[src/rtl/serial_results_requester_pkg.sv]
// ---------------------------------------------------------------------------
// serial_results_requester_pkg
//   Shared definitions for the sum/max serial protocol requester: FSM state
//   encoding, protocol constants and a small unsigned max helper.
// ---------------------------------------------------------------------------
package serial_results_requester_pkg;

    typedef enum logic [2:0] {
        ST_IDLE      = 3'd0,
        ST_SEND_HDR  = 3'd1,
        ST_SEND_DATA = 3'd2,
        ST_WAIT_RESP = 3'd3,
        ST_FINISH    = 3'd4
    } state_e;

    // Response frame: ACK, SUM, MAX
    localparam logic [7:0] ACK_BYTE   = 8'h00;
    localparam logic [1:0] RESP_BYTES = 2'd3;

    function automatic logic [7:0] max_u8(input logic [7:0] a, input logic [7:0] b);
        return (a > b) ? a : b;
    endfunction

endpackage

[src/rtl/serial_results_requester.sv]
// ---------------------------------------------------------------------------
// serial_results_requester
//   Host-side initiator for the sum/max serial protocol. Sends header byte N
//   followed by N payload bytes through a byte-level UART TX, gathers the
//   3-byte response (ACK, SUM, MAX) from a byte-level UART RX, and compares
//   it with the SUM/MAX computed locally over the transmitted payload.
//
// Ports
//   clk, rst_n            clock, asynchronous active-low reset
//   start, n_bytes        transaction request (sampled in IDLE) and length
//   pl_valid, pl_data     payload source; pl_ready pulses when a byte is taken
//   tx_send_trig/_data    UART TX request; tx_bsy is the UART TX busy flag
//   rx_data_valid/rx_data UART RX byte strobe and data
//   busy, done            transaction in progress / 1-cycle completion pulse
//   res_sum, res_max      received SUM and MAX
//   match                 response equals ACK + locally computed SUM/MAX
//   err_len, err_timeout  zero-length request / response timeout
// ---------------------------------------------------------------------------
module serial_results_requester
    import serial_results_requester_pkg::*;
#(
    parameter int RESP_TIMEOUT = 2700,
    parameter int TO_W         = 12
) (
    input  logic       clk,
    input  logic       rst_n,
    input  logic       start,
    input  logic [7:0] n_bytes,
    input  logic       pl_valid,
    input  logic [7:0] pl_data,
    output logic       pl_ready,
    output logic       tx_send_trig,
    output logic [7:0] tx_send_data,
    input  logic       tx_bsy,
    input  logic       rx_data_valid,
    input  logic [7:0] rx_data,
    output logic       busy,
    output logic       done,
    output logic [7:0] res_sum,
    output logic [7:0] res_max,
    output logic       match,
    output logic       err_len,
    output logic       err_timeout
);

    localparam logic [TO_W-1:0] TO_LAST = TO_W'(RESP_TIMEOUT - 1);

    state_e          state_q, state_d;
    logic [7:0]      n_q, n_d;
    logic [7:0]      sent_q, sent_d;
    logic [7:0]      exp_sum_q, exp_sum_d;
    logic [7:0]      exp_max_q, exp_max_d;
    logic [7:0]      ack_q, ack_d;
    logic [7:0]      res_sum_q, res_sum_d;
    logic [7:0]      res_max_q, res_max_d;
    logic [7:0]      tx_data_q, tx_data_d;
    logic [1:0]      rx_cnt_q, rx_cnt_d;
    logic [TO_W-1:0] to_cnt_q, to_cnt_d;
    logic            tx_wait_q, tx_wait_d;   // trigger issued, waiting for bsy to rise and fall
    logic            tx_rose_q, tx_rose_d;   // bsy has been seen high for the pending byte
    logic            match_q, match_d;
    logic            err_len_q, err_len_d;
    logic            err_to_q, err_to_d;

    logic            trig;
    logic            ready;
    logic [7:0]      tx_byte;
    logic            tx_free;
    logic            tx_idle;
    logic            rx_on;
    logic            rx_take;
    logic            all_rx;

    // A new trigger is allowed only once the previous byte has completed a
    // full bsy rise/fall; the pending flag also rules out back-to-back pulses.
    assign tx_free = !tx_wait_q && !tx_bsy;
    // The last byte is finished as soon as bsy is seen low after its rise,
    // so the response window opens in that same cycle.
    assign tx_idle = tx_wait_q ? (tx_rose_q && !tx_bsy) : !tx_bsy;

    assign rx_on   = (state_q == ST_SEND_HDR) || (state_q == ST_SEND_DATA) ||
                     (state_q == ST_WAIT_RESP);
    assign rx_take = rx_on && rx_data_valid && (rx_cnt_q < RESP_BYTES);

    always_comb begin
        state_d   = state_q;
        n_d       = n_q;
        sent_d    = sent_q;
        exp_sum_d = exp_sum_q;
        exp_max_d = exp_max_q;
        ack_d     = ack_q;
        res_sum_d = res_sum_q;
        res_max_d = res_max_q;
        tx_data_d = tx_data_q;
        rx_cnt_d  = rx_cnt_q;
        to_cnt_d  = to_cnt_q;
        tx_wait_d = tx_wait_q;
        tx_rose_d = tx_rose_q;
        match_d   = match_q;
        err_len_d = err_len_q;
        err_to_d  = err_to_q;
        trig      = 1'b0;
        ready     = 1'b0;
        tx_byte   = tx_data_q;

        // Response capture runs alongside transmission; extra bytes dropped.
        if (rx_take) begin
            case (rx_cnt_q)
                2'd0:    ack_d     = rx_data;
                2'd1:    res_sum_d = rx_data;
                default: res_max_d = rx_data;
            endcase
            rx_cnt_d = rx_cnt_q + 2'd1;
        end
        all_rx = (rx_cnt_d == RESP_BYTES);

        if (tx_wait_q) begin
            if (tx_bsy) begin
                tx_rose_d = 1'b1;
            end else if (tx_rose_q) begin
                tx_wait_d = 1'b0;
                tx_rose_d = 1'b0;
            end
        end

        case (state_q)
            ST_IDLE: begin
                if (start) begin
                    match_d   = 1'b0;
                    err_to_d  = 1'b0;
                    res_sum_d = 8'h00;
                    res_max_d = 8'h00;
                    ack_d     = 8'h00;
                    rx_cnt_d  = 2'd0;
                    to_cnt_d  = '0;
                    if (n_bytes == 8'h00) begin
                        err_len_d = 1'b1;
                        state_d   = ST_FINISH;
                    end else begin
                        err_len_d = 1'b0;
                        n_d       = n_bytes;
                        sent_d    = 8'h00;
                        exp_sum_d = 8'h00;
                        exp_max_d = 8'h00;
                        state_d   = ST_SEND_HDR;
                    end
                end
            end

            ST_SEND_HDR: begin
                if (tx_free) begin
                    trig    = 1'b1;
                    tx_byte = n_q;
                    state_d = ST_SEND_DATA;
                end
            end

            ST_SEND_DATA: begin
                if (sent_q != n_q) begin
                    if (tx_free && pl_valid) begin
                        trig      = 1'b1;
                        ready     = 1'b1;
                        tx_byte   = pl_data;
                        sent_d    = sent_q + 8'd1;
                        exp_sum_d = exp_sum_q + pl_data;
                        exp_max_d = max_u8(exp_max_q, pl_data);
                    end
                end else if (tx_idle) begin
                    // This cycle already counts as the first idle cycle.
                    state_d  = ST_WAIT_RESP;
                    to_cnt_d = TO_W'(1);
                end
            end

            ST_WAIT_RESP: begin
                if (all_rx) begin
                    match_d = (ack_d == ACK_BYTE) && (res_sum_d == exp_sum_q) &&
                              (res_max_d == exp_max_q);
                    state_d = ST_FINISH;
                end else if (rx_data_valid) begin
                    // A byte arriving on the terminal count wins.
                    to_cnt_d = '0;
                end else if (to_cnt_q == TO_LAST) begin
                    err_to_d = 1'b1;
                    match_d  = 1'b0;
                    state_d  = ST_FINISH;
                end else begin
                    to_cnt_d = to_cnt_q + TO_W'(1);
                end
            end

            ST_FINISH: begin
                state_d = ST_IDLE;
            end

            default: begin
                state_d = ST_IDLE;
            end
        endcase

        if (trig) begin
            tx_wait_d = 1'b1;
            tx_rose_d = 1'b0;
            tx_data_d = tx_byte;
        end
    end

    always_ff @(posedge clk or negedge rst_n) begin
        if (!rst_n) begin
            state_q   <= ST_IDLE;
            n_q       <= 8'h00;
            sent_q    <= 8'h00;
            exp_sum_q <= 8'h00;
            exp_max_q <= 8'h00;
            ack_q     <= 8'h00;
            res_sum_q <= 8'h00;
            res_max_q <= 8'h00;
            tx_data_q <= 8'h00;
            rx_cnt_q  <= 2'd0;
            to_cnt_q  <= '0;
            tx_wait_q <= 1'b0;
            tx_rose_q <= 1'b0;
            match_q   <= 1'b0;
            err_len_q <= 1'b0;
            err_to_q  <= 1'b0;
        end else begin
            state_q   <= state_d;
            n_q       <= n_d;
            sent_q    <= sent_d;
            exp_sum_q <= exp_sum_d;
            exp_max_q <= exp_max_d;
            ack_q     <= ack_d;
            res_sum_q <= res_sum_d;
            res_max_q <= res_max_d;
            tx_data_q <= tx_data_d;
            rx_cnt_q  <= rx_cnt_d;
            to_cnt_q  <= to_cnt_d;
            tx_wait_q <= tx_wait_d;
            tx_rose_q <= tx_rose_d;
            match_q   <= match_d;
            err_len_q <= err_len_d;
            err_to_q  <= err_to_d;
        end
    end

    // The byte being triggered goes out directly; the register then holds it
    // stable for the UART until the next trigger.
    assign tx_send_trig = trig;
    assign tx_send_data = trig ? tx_byte : tx_data_q;
    assign pl_ready     = ready;
    assign busy         = (state_q == ST_SEND_HDR) || (state_q == ST_SEND_DATA) ||
                          (state_q == ST_WAIT_RESP);
    assign done         = (state_q == ST_FINISH);
    assign res_sum      = res_sum_q;
    assign res_max      = res_max_q;
    assign match        = match_q;
    assign err_len      = err_len_q;
    assign err_timeout  = err_to_q;

endmodule

[config.mk]
export PLATFORM = asap7
export DESIGN_NAME = serial_results_requester
export DESIGN_NICKNAME = d
export VERILOG_FILES = /design/src/rtl/serial_results_requester_pkg.sv /design/src/rtl/serial_results_requester.sv
export SDC_FILE = /design/constraint.sdc
export NUM_CORES = 1
export LEC_CHECK = 0
export BUFFER_PORTS_ARGS = -buffer_cell BUFx2_ASAP7_75t_R
export CAP_MARGIN = 20
export CORE_MARGIN = 1.2
export CORE_UTILIZATION = 64
export CORNER = WC
export CTS_CLUSTER_SIZE = 8
export DETAILED_ROUTE_END_ITERATION = 8
export PLACE_DENSITY = 0.95
export SLEW_MARGIN = 25
export SYNTH_ARGS = -nofsm -noshare
export SYNTH_HDL_FRONTEND = slang
export SYNTH_SLANG_ARGS = --single-unit
[constraint.sdc]
# times in ps, capacitances in fF
create_clock -name clk -period 1228 [get_ports clk]
set_input_delay 122.8 -clock clk [delete_from_list [all_inputs] [get_ports clk]]
set_output_delay 122.8 -clock clk [all_outputs]
set_load 1 [all_outputs]
**Yosys cells after proc, flatten, opt, wreduce, memory -nomap -nowiden**

Cells that the tools add are included.
Widths: inputs -> output; s select.

- Register bits: 86
- Bits of input ports: 30
- Output and inout port bits: 31
- Logic and storage cells: 146

- $add $sub $neg: 4
- $lt $le $gt $ge: 2
- Equality and inequality tests: 24
- Multiplexer cells: 71
- Bitwise operators: 1
- Reductions and logical operators: 28

Operator list:

| operator | number |
|---|---|
| $mux 8 | 25 |
| $mux 12 | 6 |
| $pmux 8 s2 | 4 |
| $pmux 12 s3 | 1 |
| $mux 3 | 8 |
| $mux 1 | 20 |
| $ne 2x2->1 const B | 9 |
| $reduce_and 6->1 | 3 |
| $eq 8x8->1 | 2 |
| $logic_not 8->1 | 2 |
| $add 12x1->12 const B | 1 |
| $eq 12x12->1 const B | 1 |
| $pmux 3 s4 | 1 |
| $reduce_and 5->1 | 2 |
| $ne 3x3->1 const B | 3 |
| $add 8x1->8 const B | 1 |
| $add 8x8->8 | 1 |
| $gt 8x8->1 | 1 |
| $ne 8x8->1 | 1 |
| $logic_and 1x1->1 | 7 |
| $eq 3x2->1 const B | 2 |
| $mux 2 | 3 |
| $pmux 1 s2 | 3 |
| $reduce_bool 2->1 | 3 |
| other kinds (17) | 20 |

**Longest topological paths before layout**

Gate-level depths: netlist of the first run.

- Depth after elaboration: 11
- Depth in mapped cells: 14
- Depth with buffers taken out: 14

**Least setup slack after synthesis of the first run**

OpenSTA, ideal clock, no wires.

- Path type: in2reg
- From: in pl_data[0]
- To: reg exp_sum_q[7]
- Library setup time: 38.4 ps
- Arrival: 576.7 ps
- Data required time: 1,189.6 ps
- Slack: 612.9 ps
- Stages: 13
- Path buffers: 0
- Cells stage by stage: NAND2x1 FAx1 FAx1 INVx1 FAx1 INVx1 FAx1 MAJx2 MAJx2 XNOR2x2 OR2x2 AO21x1 OAI21x1

- Word-level cells in the longest chain between the ends: 4

RTL lines:

| item | line | source |
|---|---|---|
| start, declared | serial_results_requester.sv:30 | `input logic [7:0] pl_data,` |
| $add 8x8->8 | serial_results_requester.sv:165 | `exp_sum_d = exp_sum_q + pl_data;` |
| $mux 8 | serial_results_requester.sv:160 | `if (tx_free && pl_valid) begin` |
| $mux 8 | serial_results_requester.sv:159 | `if (sent_q != n_q) begin` |
| $pmux 8 s2 | serial_results_requester.sv:126 | `case (state_q)` |
| end signal, assigned | serial_results_requester.sv:230 | `exp_sum_q <= exp_sum_d;` |
| end, declared | serial_results_requester.sv:51 | `logic [7:0] exp_sum_q, exp_sum_d;` |

No other way between the ends. The select of a mux whose other input is x is not followed.
A chain may end at the register's enable or synchronous reset.

**Worst setup path after layout of the first run**

- From: reg sent_q[1]
- To: out tx_send_data[0]

- Word-level cells in the longest chain between the ends: 4
- Elaborated cells on any way between the ends: 6

RTL lines:

| item | line | source |
|---|---|---|
| start, declared | serial_results_requester.sv:50 | `logic [7:0] sent_q, sent_d;` |
| start signal, assigned | serial_results_requester.sv:229 | `sent_q <= sent_d;` |
| $ne 8x8->1 (*) | serial_results_requester.sv:159 |  |
| $mux 8 / $mux 1 (equally long branches) | serial_results_requester.sv:159 |  |
| $pmux 8 s2 / $pmux 1 s2 (equally long branches) | serial_results_requester.sv:126 |  |
| $mux 8 (*) | -- |  |
| end, declared | serial_results_requester.sv:33 | `output logic [7:0] tx_send_data,` |

Mark *: on every way between the ends. The rest lies on a longest branch, timed or not.

==> impl_metrics.yaml, run 1 <==
placement:
  port_buffers: 60
  place_congestion: 0.576
  preCtsSetupSlack_ps: 532
  dpl_cell_area_um2: 80.7
  dp_hpwl_mm: 1.09
detailed_routing:
  finalWirelength_mm: 1.46
  drt_iter0_markers: 200
  drt.antenna.violating_nets: 0
  drc_errors: 0
  m3RoutedLength_um: 766
  wl_per_cell_um: 2.02
  m2_length_um: 447
  routed-wl-m4_um: 190
  drtPass1Iterations: 4
  via_count: 5240
  via_per_inst: 7.26
sta:
  final-hold-violation-count: 0
  final.setup.tns_ps: 0
  slew_headroom: 0.308
  rsz0062_at_grt: "false"
  tightestPinTransition_ps: 221
  fin_ws_ps: 430
  setup_violations: 0
  period_share: 0.650
  drv_slew: 0
  clock_skew_ps: 7.55
  fmax_ghz: 1.25
  fin_crit_ps: 798
critical_path:
  crit_cells: 8
  reg2reg_from: "exp_sum_q[0]"
  reg2reg_to: "exp_sum_q[7]"
  crit_end: "tx_send_data[0]"
  r2r_cells: 14
  critical-path-top-delay-family: "buffers and inverters"
  cp.required_ps: 1105
  arrival_ps: 676
  critPathLaunchType: "register"
  worstSetupEndpointType: "output port"
  crit_type: "register to output port"
  cp_max_fo: 13
  path_cells: "XOR2x2, OR4x1, OAI21x1, INVx1, BUFx4f, BUFx6f, AO221x1, BUFx2"
  crit_path_start: "sent_q[1]"
  rrSetupSlack_ps: 565
  cpPeakStageDelay_ps: 122
  path_buf_inv: 4
  crit_slowest_cell: "DFFASRHQNx1"
synthesis:
  syn_inst: 512
  synthTopCellsByArea: "DFFASRHQNx1 45%, NOR2x1 4.5%, INVx1 4.2%"
  avgSynthCellArea_um2: 0.143
  synth-seq-cells: 86
  ys.flop_type: "DFFASRHQNx1"
  ys_async_sr_fraction: 1.00
  synthMostInstantiatedCell: "DFFASRHQNx1"
  ys_top_cells_by_count: "86 x DFFASRHQNx1, 71 x INVx1, 38 x NOR2x1"
  yosysSeqAreaShare: 0.446
  netlist_area_um2: 73.1
  synth.distinct_cells: 38
  synth_top_area_share: 0.446
  yosysTopAreaCell: "DFFASRHQNx1"
  yosysWarnings: 1
cts:
  h-tree-depth: 3
  cts_setup_buffers: 0
  path_clk_slew_ps: 39
  cts_buffers: 9
  cts.sinks: 86
  clock_latency_ps: 94
  cts_hold_buf: 0
  cts_tree: "built"
  cts-resized-gates: 0
  cts_root_buf: "BUFx4"
  cts.path.max_buffers: 2
final_layout:
  layout-drive-gt1-share: 0.261
  fill_cells: 473
  final_area_um2: 83.3
  antenna_cells: 0
  area_growth_syn_to_layout_pct: 13.9
  fin_nets: 674
power_and_ir_drop:
  switching_share: 0.400
  vdd_drop_max_mv: 1.89
  p_seq_frac: 0.346
  leakage_nw: 780
  switchingPower_uw: 129
  internal_power_uw: 193
  p_per_area_mw_per_mm2: 3880
  pwr-share-comb: 0.525
  p_clk_frac: 0.129
global_route:
  gr-usage-all-layers: 0.105
  grt_overflow: 0
  grt_pass1_vias: 4841
  grt_pass1_wl_mm: 2.29
  grt_max_degree: 49
floorplanning:
  ios: 61
  start_util: 0.653
  core_um2: 112
  die_y_um: 13.1
  rows: 39
  die_area_um2: 171
  die_w_um: 13.1
outcome:
  status: "finished, final reports clean"
run:
  drv_cap: 0
min_path:
  min_path_type: "primary input to asynchronous set/reset pin"
## per-stage QoR
stage / total power [mW] / util / hold WS [ps] / cells
after floorplan: 0.259 / - / 79.3 / 597
after global placement: 0.275 / 0.720 / 82.5 / 702
after detailed placement: 0.279 / 0.720 / 84.2 / 702
after CTS: 0.320 / 0.737 / 55.1 / 718
after global routing: 0.334 / 0.744 / 9.47 / 722
final: 0.323 / 0.744 / 16.7 / 722
## worst min-delay path by stage
stage | end | slack (ps) | cells after the start
2_1_floorplan | match | 79 | 1
3_3_place_gp | match | 82 | 1
3_5_place_dp | match | 84 | 1
4_1_cts | n_q[1] | 55 | 2
5_1_grt | exp_max_q[2] | 9 | 1
6_report | exp_max_q[2] | 17 | 1
## area by class of cell
cell class,count,area [µm²],area share
repair buffers,65,5.26,0.0632
well taps,78,2.27,0.0273
clock inverters,1,0.102,0.00122
tie cells,86,3.76,0.0451
flip-flops and latches,86,32.6,0.391
multi-input cells,317,34.3,0.411
clock buffers,15,1.75,0.0210
inverters,74,3.30,0.0395
## per-layer routing
metal,part of all wire,up-vias,track usage
M1,-,1877,-
M2,0.31,2832,0.235
M3,0.53,479,0.222
M4,0.13,50,0.0250
M5,0.035,2,0.0316
M6,0.0014,0,0
M7,0,-,0
## kinds of logic after synthesis
group / share of synthesized area
other: 0.000598
AOI/OAI and AO/OA: 0.155
xor gates and xnor gates: 0.0668
adders and majority gates: 0.0229
and+or+nand+nor: 0.224
DFF: 0.446
buffers and inverters: 0.0849
## state kept, by name, indices dropped and copies added (netlist names), 2 cells and up
| register | cells |
|---|---|
| to_cnt_q | 12 |
| ack_q | 8 |
| exp_max_q | 8 |
| exp_sum_q | 8 |
| n_q | 8 |
| res_max | 8 |
| res_sum | 8 |
| sent_q | 8 |
| tx_data_q | 8 |
| state_q | 3 |
| rx_cnt_q | 2 |
## cell usage in the layout, fill, tap and decap left out, types with 3 or more instances in the layout
master and count:
AND2x2 18, MAJx2 5, XNOR2x1 5, AND4x1 4, AND5x1 14, INVx1 71
AND3x1 20, OA21x2 15, AO21x1 32, OAI21x1 13, AOI21x1 9, AO32x1 8
OR4x1 15, OA211x2 10, OR3x1 18, NOR2x1 38, XNOR2x2 13, TIEHIx1 86
AO221x1 8, BUFx4 9, BUFx2 62, BUFx10 3, DFFASRHQNx1 86, OR5x1 6
NAND2x1 33, OR2x2 5, XOR2x2 12, FAx1 5
## power by group through the flow
stage / logic, mW / registers (mW) / clock network [mW]
global placement: 0.163 / 0.112 / 0
detailed placement: 0.166 / 0.113 / 0
finish: 0.170 / 0.112 / 0.0417
global route: 0.177 / 0.113 / 0.0437
CTS: 0.167 / 0.111 / 0.0418
floorplan: 0.151 / 0.108 / 0
## worst reg2reg max path: stages (launching register included)
cell and delay [ps]:
DFFASRHQNx1 97, INVx1 33, NAND2x1 35, FAx1 39, FAx1 42, INVx1 29, FAx1 35, INVx1 28
FAx1 58, MAJx2 54, MAJx2 36, XNOR2x2 56, OR2x2 36, AO21x1 36, OAI21x1 14
Note: power is estimated with default switching activity, not from simulation.
==> run 2: changes to the inputs <==
--- a/config.mk
+++ b/config.mk
@@ -8,11 +8,11 @@
 export BUFFER_PORTS_ARGS = -buffer_cell BUFx2_ASAP7_75t_R
 export CAP_MARGIN = 20
 export CORE_MARGIN = 1.2
-export CORE_UTILIZATION = 64
+export CORE_UTILIZATION = 54
 export CORNER = WC
 export CTS_CLUSTER_SIZE = 8
 export DETAILED_ROUTE_END_ITERATION = 8
-export PLACE_DENSITY = 0.95
+export PLACE_DENSITY = 0.89
 export SLEW_MARGIN = 25
 export SYNTH_ARGS = -nofsm -noshare
 export SYNTH_HDL_FRONTEND = slang
==> constraint.sdc (replaced) <==
# times in ps, capacitances in fF
create_clock -name clk -period 670 [get_ports clk]
set_input_delay 67 -clock clk [delete_from_list [all_inputs] [get_ports clk]]
set_output_delay 67 -clock clk [all_outputs]
set_load 1 [all_outputs]
==> impl_metrics.yaml, run 2 (same netlist as run 1, synthesis figures left out) <==
cts:
  cts.path.max_buffers: 2
  cts.sinks: 86
  path_clk_slew_ps: 36
  clock_latency_ps: 95
  cts_buffers: 9
  cts_setup_buffers: 0
  h-tree-depth: 3
  cts_tree: "built"
  cts_root_buf: "BUFx4"
detailed_routing:
  drt.antenna.violating_nets: 0
  via_count: 5218
  routed-wl-m4_um: 185
  finalWirelength_mm: 1.50
  m2_length_um: 475
  m3RoutedLength_um: 782
  via_per_inst: 7.04
  top_layer: "M5"
  drc_errors: 0
  drt_iter0_markers: 161
  wl_per_cell_um: 2.03
  drtPass1Iterations: 4
final_layout:
  final_area_um2: 84.2
  antenna_cells: 0
  mostFrequentLayoutCells: "86 x DFFASRHQNx1, 86 x TIEHIx1, 78 x BUFx2"
  fin_cells: 741
  layout-drive-gt1-share: 0.277
  fin_nets: 690
  area_growth_syn_to_layout_pct: 15.1
  top_register: "to_cnt_q"
  largest_reg_flops: 12
floorplanning:
  die_y_um: 14.0
  die_w_um: 14.0
  start_util: 0.558
  ios: 61
  rows: 42
  die_area_um2: 197
  core_um2: 131
global_route:
  grt_overflow: 0
  grt_max_degree: 51
  grt_pass1_vias: 4776
  gr-usage-all-layers: 0.0926
  grt_pass1_wl_mm: 2.34
placement:
  preCtsSetupSlack_ps: 29.2
  port_buffers: 60
  placed_cells: 716
  dp_hpwl_mm: 1.13
  dpl_cell_area_um2: 81.4
  place_congestion: 0.542
critical_path:
  crit_type: "register to register"
  reg2reg_from: "exp_sum_q[0]"
  cpPeakStageDelay_ps: 94
  rrSetupSlack_ps: 20
  path_cells: "INVx1, NAND2x1, FAx1, FAx1, INVx1, FAx1, INVx1, FAx1, MAJx2, MAJx2, XNOR2x2, OR2x2, AO21x1, OAI21x1"
  crit_end: "exp_sum_q[7]"
  cp.required_ps: 734
  crit_path_start: "exp_sum_q[0]"
  reg2reg_to: "exp_sum_q[7]"
  worstSetupEndpointType: "register"
  cp_max_fo: 3
  critical-path-top-delay-family: "adder cells"
  crit_slowest_cell: "DFFASRHQNx1"
  path_buf_inv: 3
  critPathLaunchType: "register"
  crit_cells: 14
  r2r_cells: 14
  arrival_ps: 714
  crit_top_cell: "FAx1"
sta:
  period_share: 0.970
  drv_slew: 0
  setup_violations: 0
  tightestPinTransition_ps: 171
  fin_ws_ps: 20.0
  fin_crit_ps: 650
  clock_skew_ps: 6.65
  final-hold-violation-count: 0
  rsz0062_at_grt: "false"
  fmax_ghz: 1.54
  slew_headroom: 0.467
  final.setup.tns_ps: 0
power_and_ir_drop:
  internal_power_uw: 348
  pwr-share-comb: 0.537
  vdd_drop_max_mv: 2.42
  leakage_nw: 783
  p_per_area_mw_per_mm2: 6960
  p_clk_frac: 0.114
  switchingPower_uw: 237
  switching_share: 0.405
  p_seq_frac: 0.348
min_path:
  min_path_type: "primary input to register"
outcome:
  status: "finished, final reports clean"
run:
  drv_cap: 0
## run 2: area by class of cell
| class | count | area [µm²] |
|---|---|---|
| Tie cell | 86 | 3.76 |
| Inverter | 74 | 3.31 |
| Clock buffer | 12 | 1.37 |
| Sequential cell | 86 | 32.6 |
| Fill cell | 604 | 46.9 |
| Clock inverter | 1 | 0.0729 |
| Tap cell | 84 | 2.45 |
| Timing Repair Buffer | 81 | 6.31 |
| Multi-Input combinational cell | 317 | 34.3 |
## run 2: how the worst min path moves through the flow
stage,start,to,slack [ps],depth (start not counted)
2_1_floorplan,rst_n,ack_q[0],39,0
3_3_place_gp,match,match,83,1
3_5_place_dp,match,match,83,1
4_1_cts,n_bytes[3],n_q[3],0.6,2
5_1_grt,tx_bsy,tx_rose_q,4,2
6_report,tx_bsy,tx_rose_q,8,2
## run 2: worst register-to-register path, stage delays in order (launching register included)
cell,delay (ps)
DFFASRHQNx1,94
INVx1,31
NAND2x1,32
FAx1,39
FAx1,42
INVx1,28
FAx1,34
INVx1,27
FAx1,58
MAJx2,54
MAJx2,37
XNOR2x2,58
OR2x2,38
AO21x1,37
OAI21x1,14
## run 2: power groups by stage
stage	registers (mW)	clock network, mW	logic [mW]
final	0.204	0.0670	0.315
after floorplan	0.197	0	0.277
after CTS	0.204	0.0669	0.311
after global routing	0.206	0.0701	0.329
after global placement	0.205	0	0.304
after detailed placement	0.207	0	0.309
## run 2: timing repair
| action | CTS | global route |
|---|---|---|
| resized for setup | 0 | 1 |
| hold buffers | 1 | 9 |
| endpoints found under the hold margin | 1 | 14 |
| endpoints found under the setup margin | 0 | 2 |
## run 2: routing by layer
metal	track usage	vias up
M4	0.0204	55
M3	0.193	430
M7	0	-
M5	0.0362	0
M6	0	0
M1	-	1909
M2	0.203	2824
## run 2: per-stage QoR
step                      total power [mW]  utilization  hold WS, ps
after floorplan                      0.474            -         38.8
after detailed placement             0.516        0.621         83.2
after global placement               0.508        0.621         83.2
after CTS                            0.582        0.633        0.568
final                                0.586        0.642         7.71
after global routing                 0.606        0.642         4.37
==> run 3: changes to the inputs <==
--- a/config.mk
+++ b/config.mk
@@ -8,11 +8,13 @@
 export BUFFER_PORTS_ARGS = -buffer_cell BUFx2_ASAP7_75t_R
 export CAP_MARGIN = 20
 export CORE_MARGIN = 1.2
-export CORE_UTILIZATION = 54
+export CORE_UTILIZATION = 64
 export CORNER = WC
 export CTS_CLUSTER_SIZE = 8
 export DETAILED_ROUTE_END_ITERATION = 8
-export PLACE_DENSITY = 0.89
+export HOLD_SLACK_MARGIN = 15.0
+export PLACE_DENSITY = 0.95
+export SKIP_CTS_REPAIR_TIMING = 1
 export SLEW_MARGIN = 25
 export SYNTH_ARGS = -nofsm -noshare
 export SYNTH_HDL_FRONTEND = slang
==> constraint.sdc (replaced) <==
# times in ps, capacitances in fF
create_clock -name clk -period 800 [get_ports clk]
set_input_delay 80 -clock clk [delete_from_list [all_inputs] [get_ports clk]]
set_output_delay 80 -clock clk [all_outputs]
set_load 1 [all_outputs]
==> impl_metrics.yaml, run 3 (same netlist as run 1, synthesis figures left out) <==
outcome:
  status: "finished, final reports clean"
final_layout:
  largest_reg_flops: 12
  layout-drive-gt1-share: 0.271
  fin_nets: 684
  final_util: 0.746
  top_register: "to_cnt_q"
  fill_cells: 495
  mostFrequentLayoutCells: "86 x DFFASRHQNx1, 86 x TIEHIx1, 75 x BUFx2"
  area_growth_syn_to_layout_pct: 14.2
  antenna_cells: 0
cts:
  cts_root_buf: "BUFx4"
  cts.sinks: 86
  h-tree-depth: 3
  cts.path.max_buffers: 2
  cts_tree: "built"
  clock_latency_ps: 93
  path_clk_slew_ps: 36
  cts_buffers: 9
floorplanning:
  die_y_um: 13.1
  core_um2: 112
  start_util: 0.653
  ios: 61
  die_area_um2: 171
  rows: 39
  die_w_um: 13.1
global_route:
  grt_max_degree: 49
  grt_overflow: 0
  grt_pass1_wl_mm: 2.35
  grt_pass1_vias: 4900
  gr-usage-all-layers: 0.106
detailed_routing:
  wl_per_cell_um: 2.03
  drt_iter0_markers: 198
  drc_errors: 0
  via_count: 5272
  drtPass1Iterations: 4
  drt.antenna.violating_nets: 0
  finalWirelength_mm: 1.48
  via_per_inst: 7.21
critical_path:
  path_cells: "XOR2x2, OR4x1, OAI21x1, BUFx2, AND2x2, AO221x1, BUFx2"
  arrival_ps: 597
  cp_max_fo: 12
  crit_top_cell: "BUFx2"
  critPathLaunchType: "register"
  critical-path-top-delay-family: "simple AND/OR/NAND/NOR gates"
  worstSetupEndpointType: "output port"
  cpPeakStageDelay_ps: 129
  crit_type: "register to output port"
  path_buf_inv: 2
  cp.required_ps: 720
  crit_slowest_cell: "DFFASRHQNx1"
run:
  drv_cap: 0
sta:
  final-hold-violation-count: 0
  tightestPinTransition_ps: 219
  slew_headroom: 0.317
  final.setup.tns_ps: 0
  clock_skew_ps: 7.05
  fin_crit_ps: 677
  setup_violations: 0
  fin_ws_ps: 123
  fmax_ghz: 1.48
  drv_slew: 0
  period_share: 0.846
  rsz0062_at_grt: "false"
placement:
  port_buffers: 60
  preCtsSetupSlack_ps: 152
  dp_hpwl_mm: 1.08
  place_congestion: 0.571
min_path:
  min_path_type: "primary input to asynchronous set/reset pin"
power_and_ir_drop:
  p_per_area_mw_per_mm2: 5830
  vdd_drop_max_mv: 2.94
  leakage_nw: 773
==> run 3: changes by cell type in the layout (fill, tap and decap cells not counted), sizes merged <==
cell,previous run,this run
BUF,93,89
==> run 3: metrics by stage <==
step                instances  power, mW  hold slack (ps)  instance area (µm²)
floorplan                 597      0.397             51.8                 76.9
finish                    731      0.487             21.1                 83.5
CTS                       719      0.483             13.6                 82.3
global route              731      0.504             15.5                 83.5
global placement          704      0.423             82.6                 80.8
detailed placement        704      0.429             83.9                 80.8
==> run 3: layout make-up <==
type | count | area (µm²) | area share
timing repair buffer | 75 | 5.88 | 0.0703
multi-input combinational | 317 | 34.3 | 0.410
clock inverter | 1 | 0.0729 | 0.000873
sequential | 86 | 32.6 | 0.390
tie | 86 | 3.76 | 0.0450
clock buffer | 14 | 1.39 | 0.0166
inverter | 74 | 3.30 | 0.0394
tap | 78 | 2.27 | 0.0272
==> run 3: metal layers <==
metal | GRT usage | vias to the layer above | wire [µm]
M3 | 0.231 | 493 | 798
M1 | - | 1895 | -
M4 | 0.0193 | 53 | 196
M5 | 0.0326 | 0 | 46
M6 | 0 | 0 | 0
M7 | 0 | - | 0
M2 | 0.237 | 2831 | 440
==> run 3: final timing paths <==
check / startpoint / endpoint / slack [ps] / depth (start not counted)
setup / recovery: sent_q[0] / tx_send_data[0] / 123 / 7
hold / removal: rst_n / res_max[5] / 21 / 3
setup reg to reg: exp_sum_q[0] / exp_sum_q[7] / 143 / 14
hold reg to reg: match / match / 83 / 1
max in group asynchronous: rst_n / tx_data_q[2] / 603 / 5
min in group clk: tx_bsy / tx_rose_q / 22 / 2
==> run 3: worst register-to-register path, delay by kind of cell, from the launching register on <==
| kind | cells | stage delay, ps |
|---|---|---|
| XOR/XNOR | 1 | 57 |
| adder cells (fa/ha/maj) | 6 | 267 |
| AND/OR/NAND/NOR | 2 | 70 |
| flip-flops | 1 | 96 |
| buffers and inverters | 3 | 92 |
| AO/OA/AOI/OAI | 2 | 48 |
==> run 3: report_power, final <==
part	internal [mW]	switching (mW)	total, mW
clock network	0.0233	0.0309	0.0542
logic	0.130	0.130	0.261
registers	0.135	0.0365	0.172
total	0.289	0.198	0.487
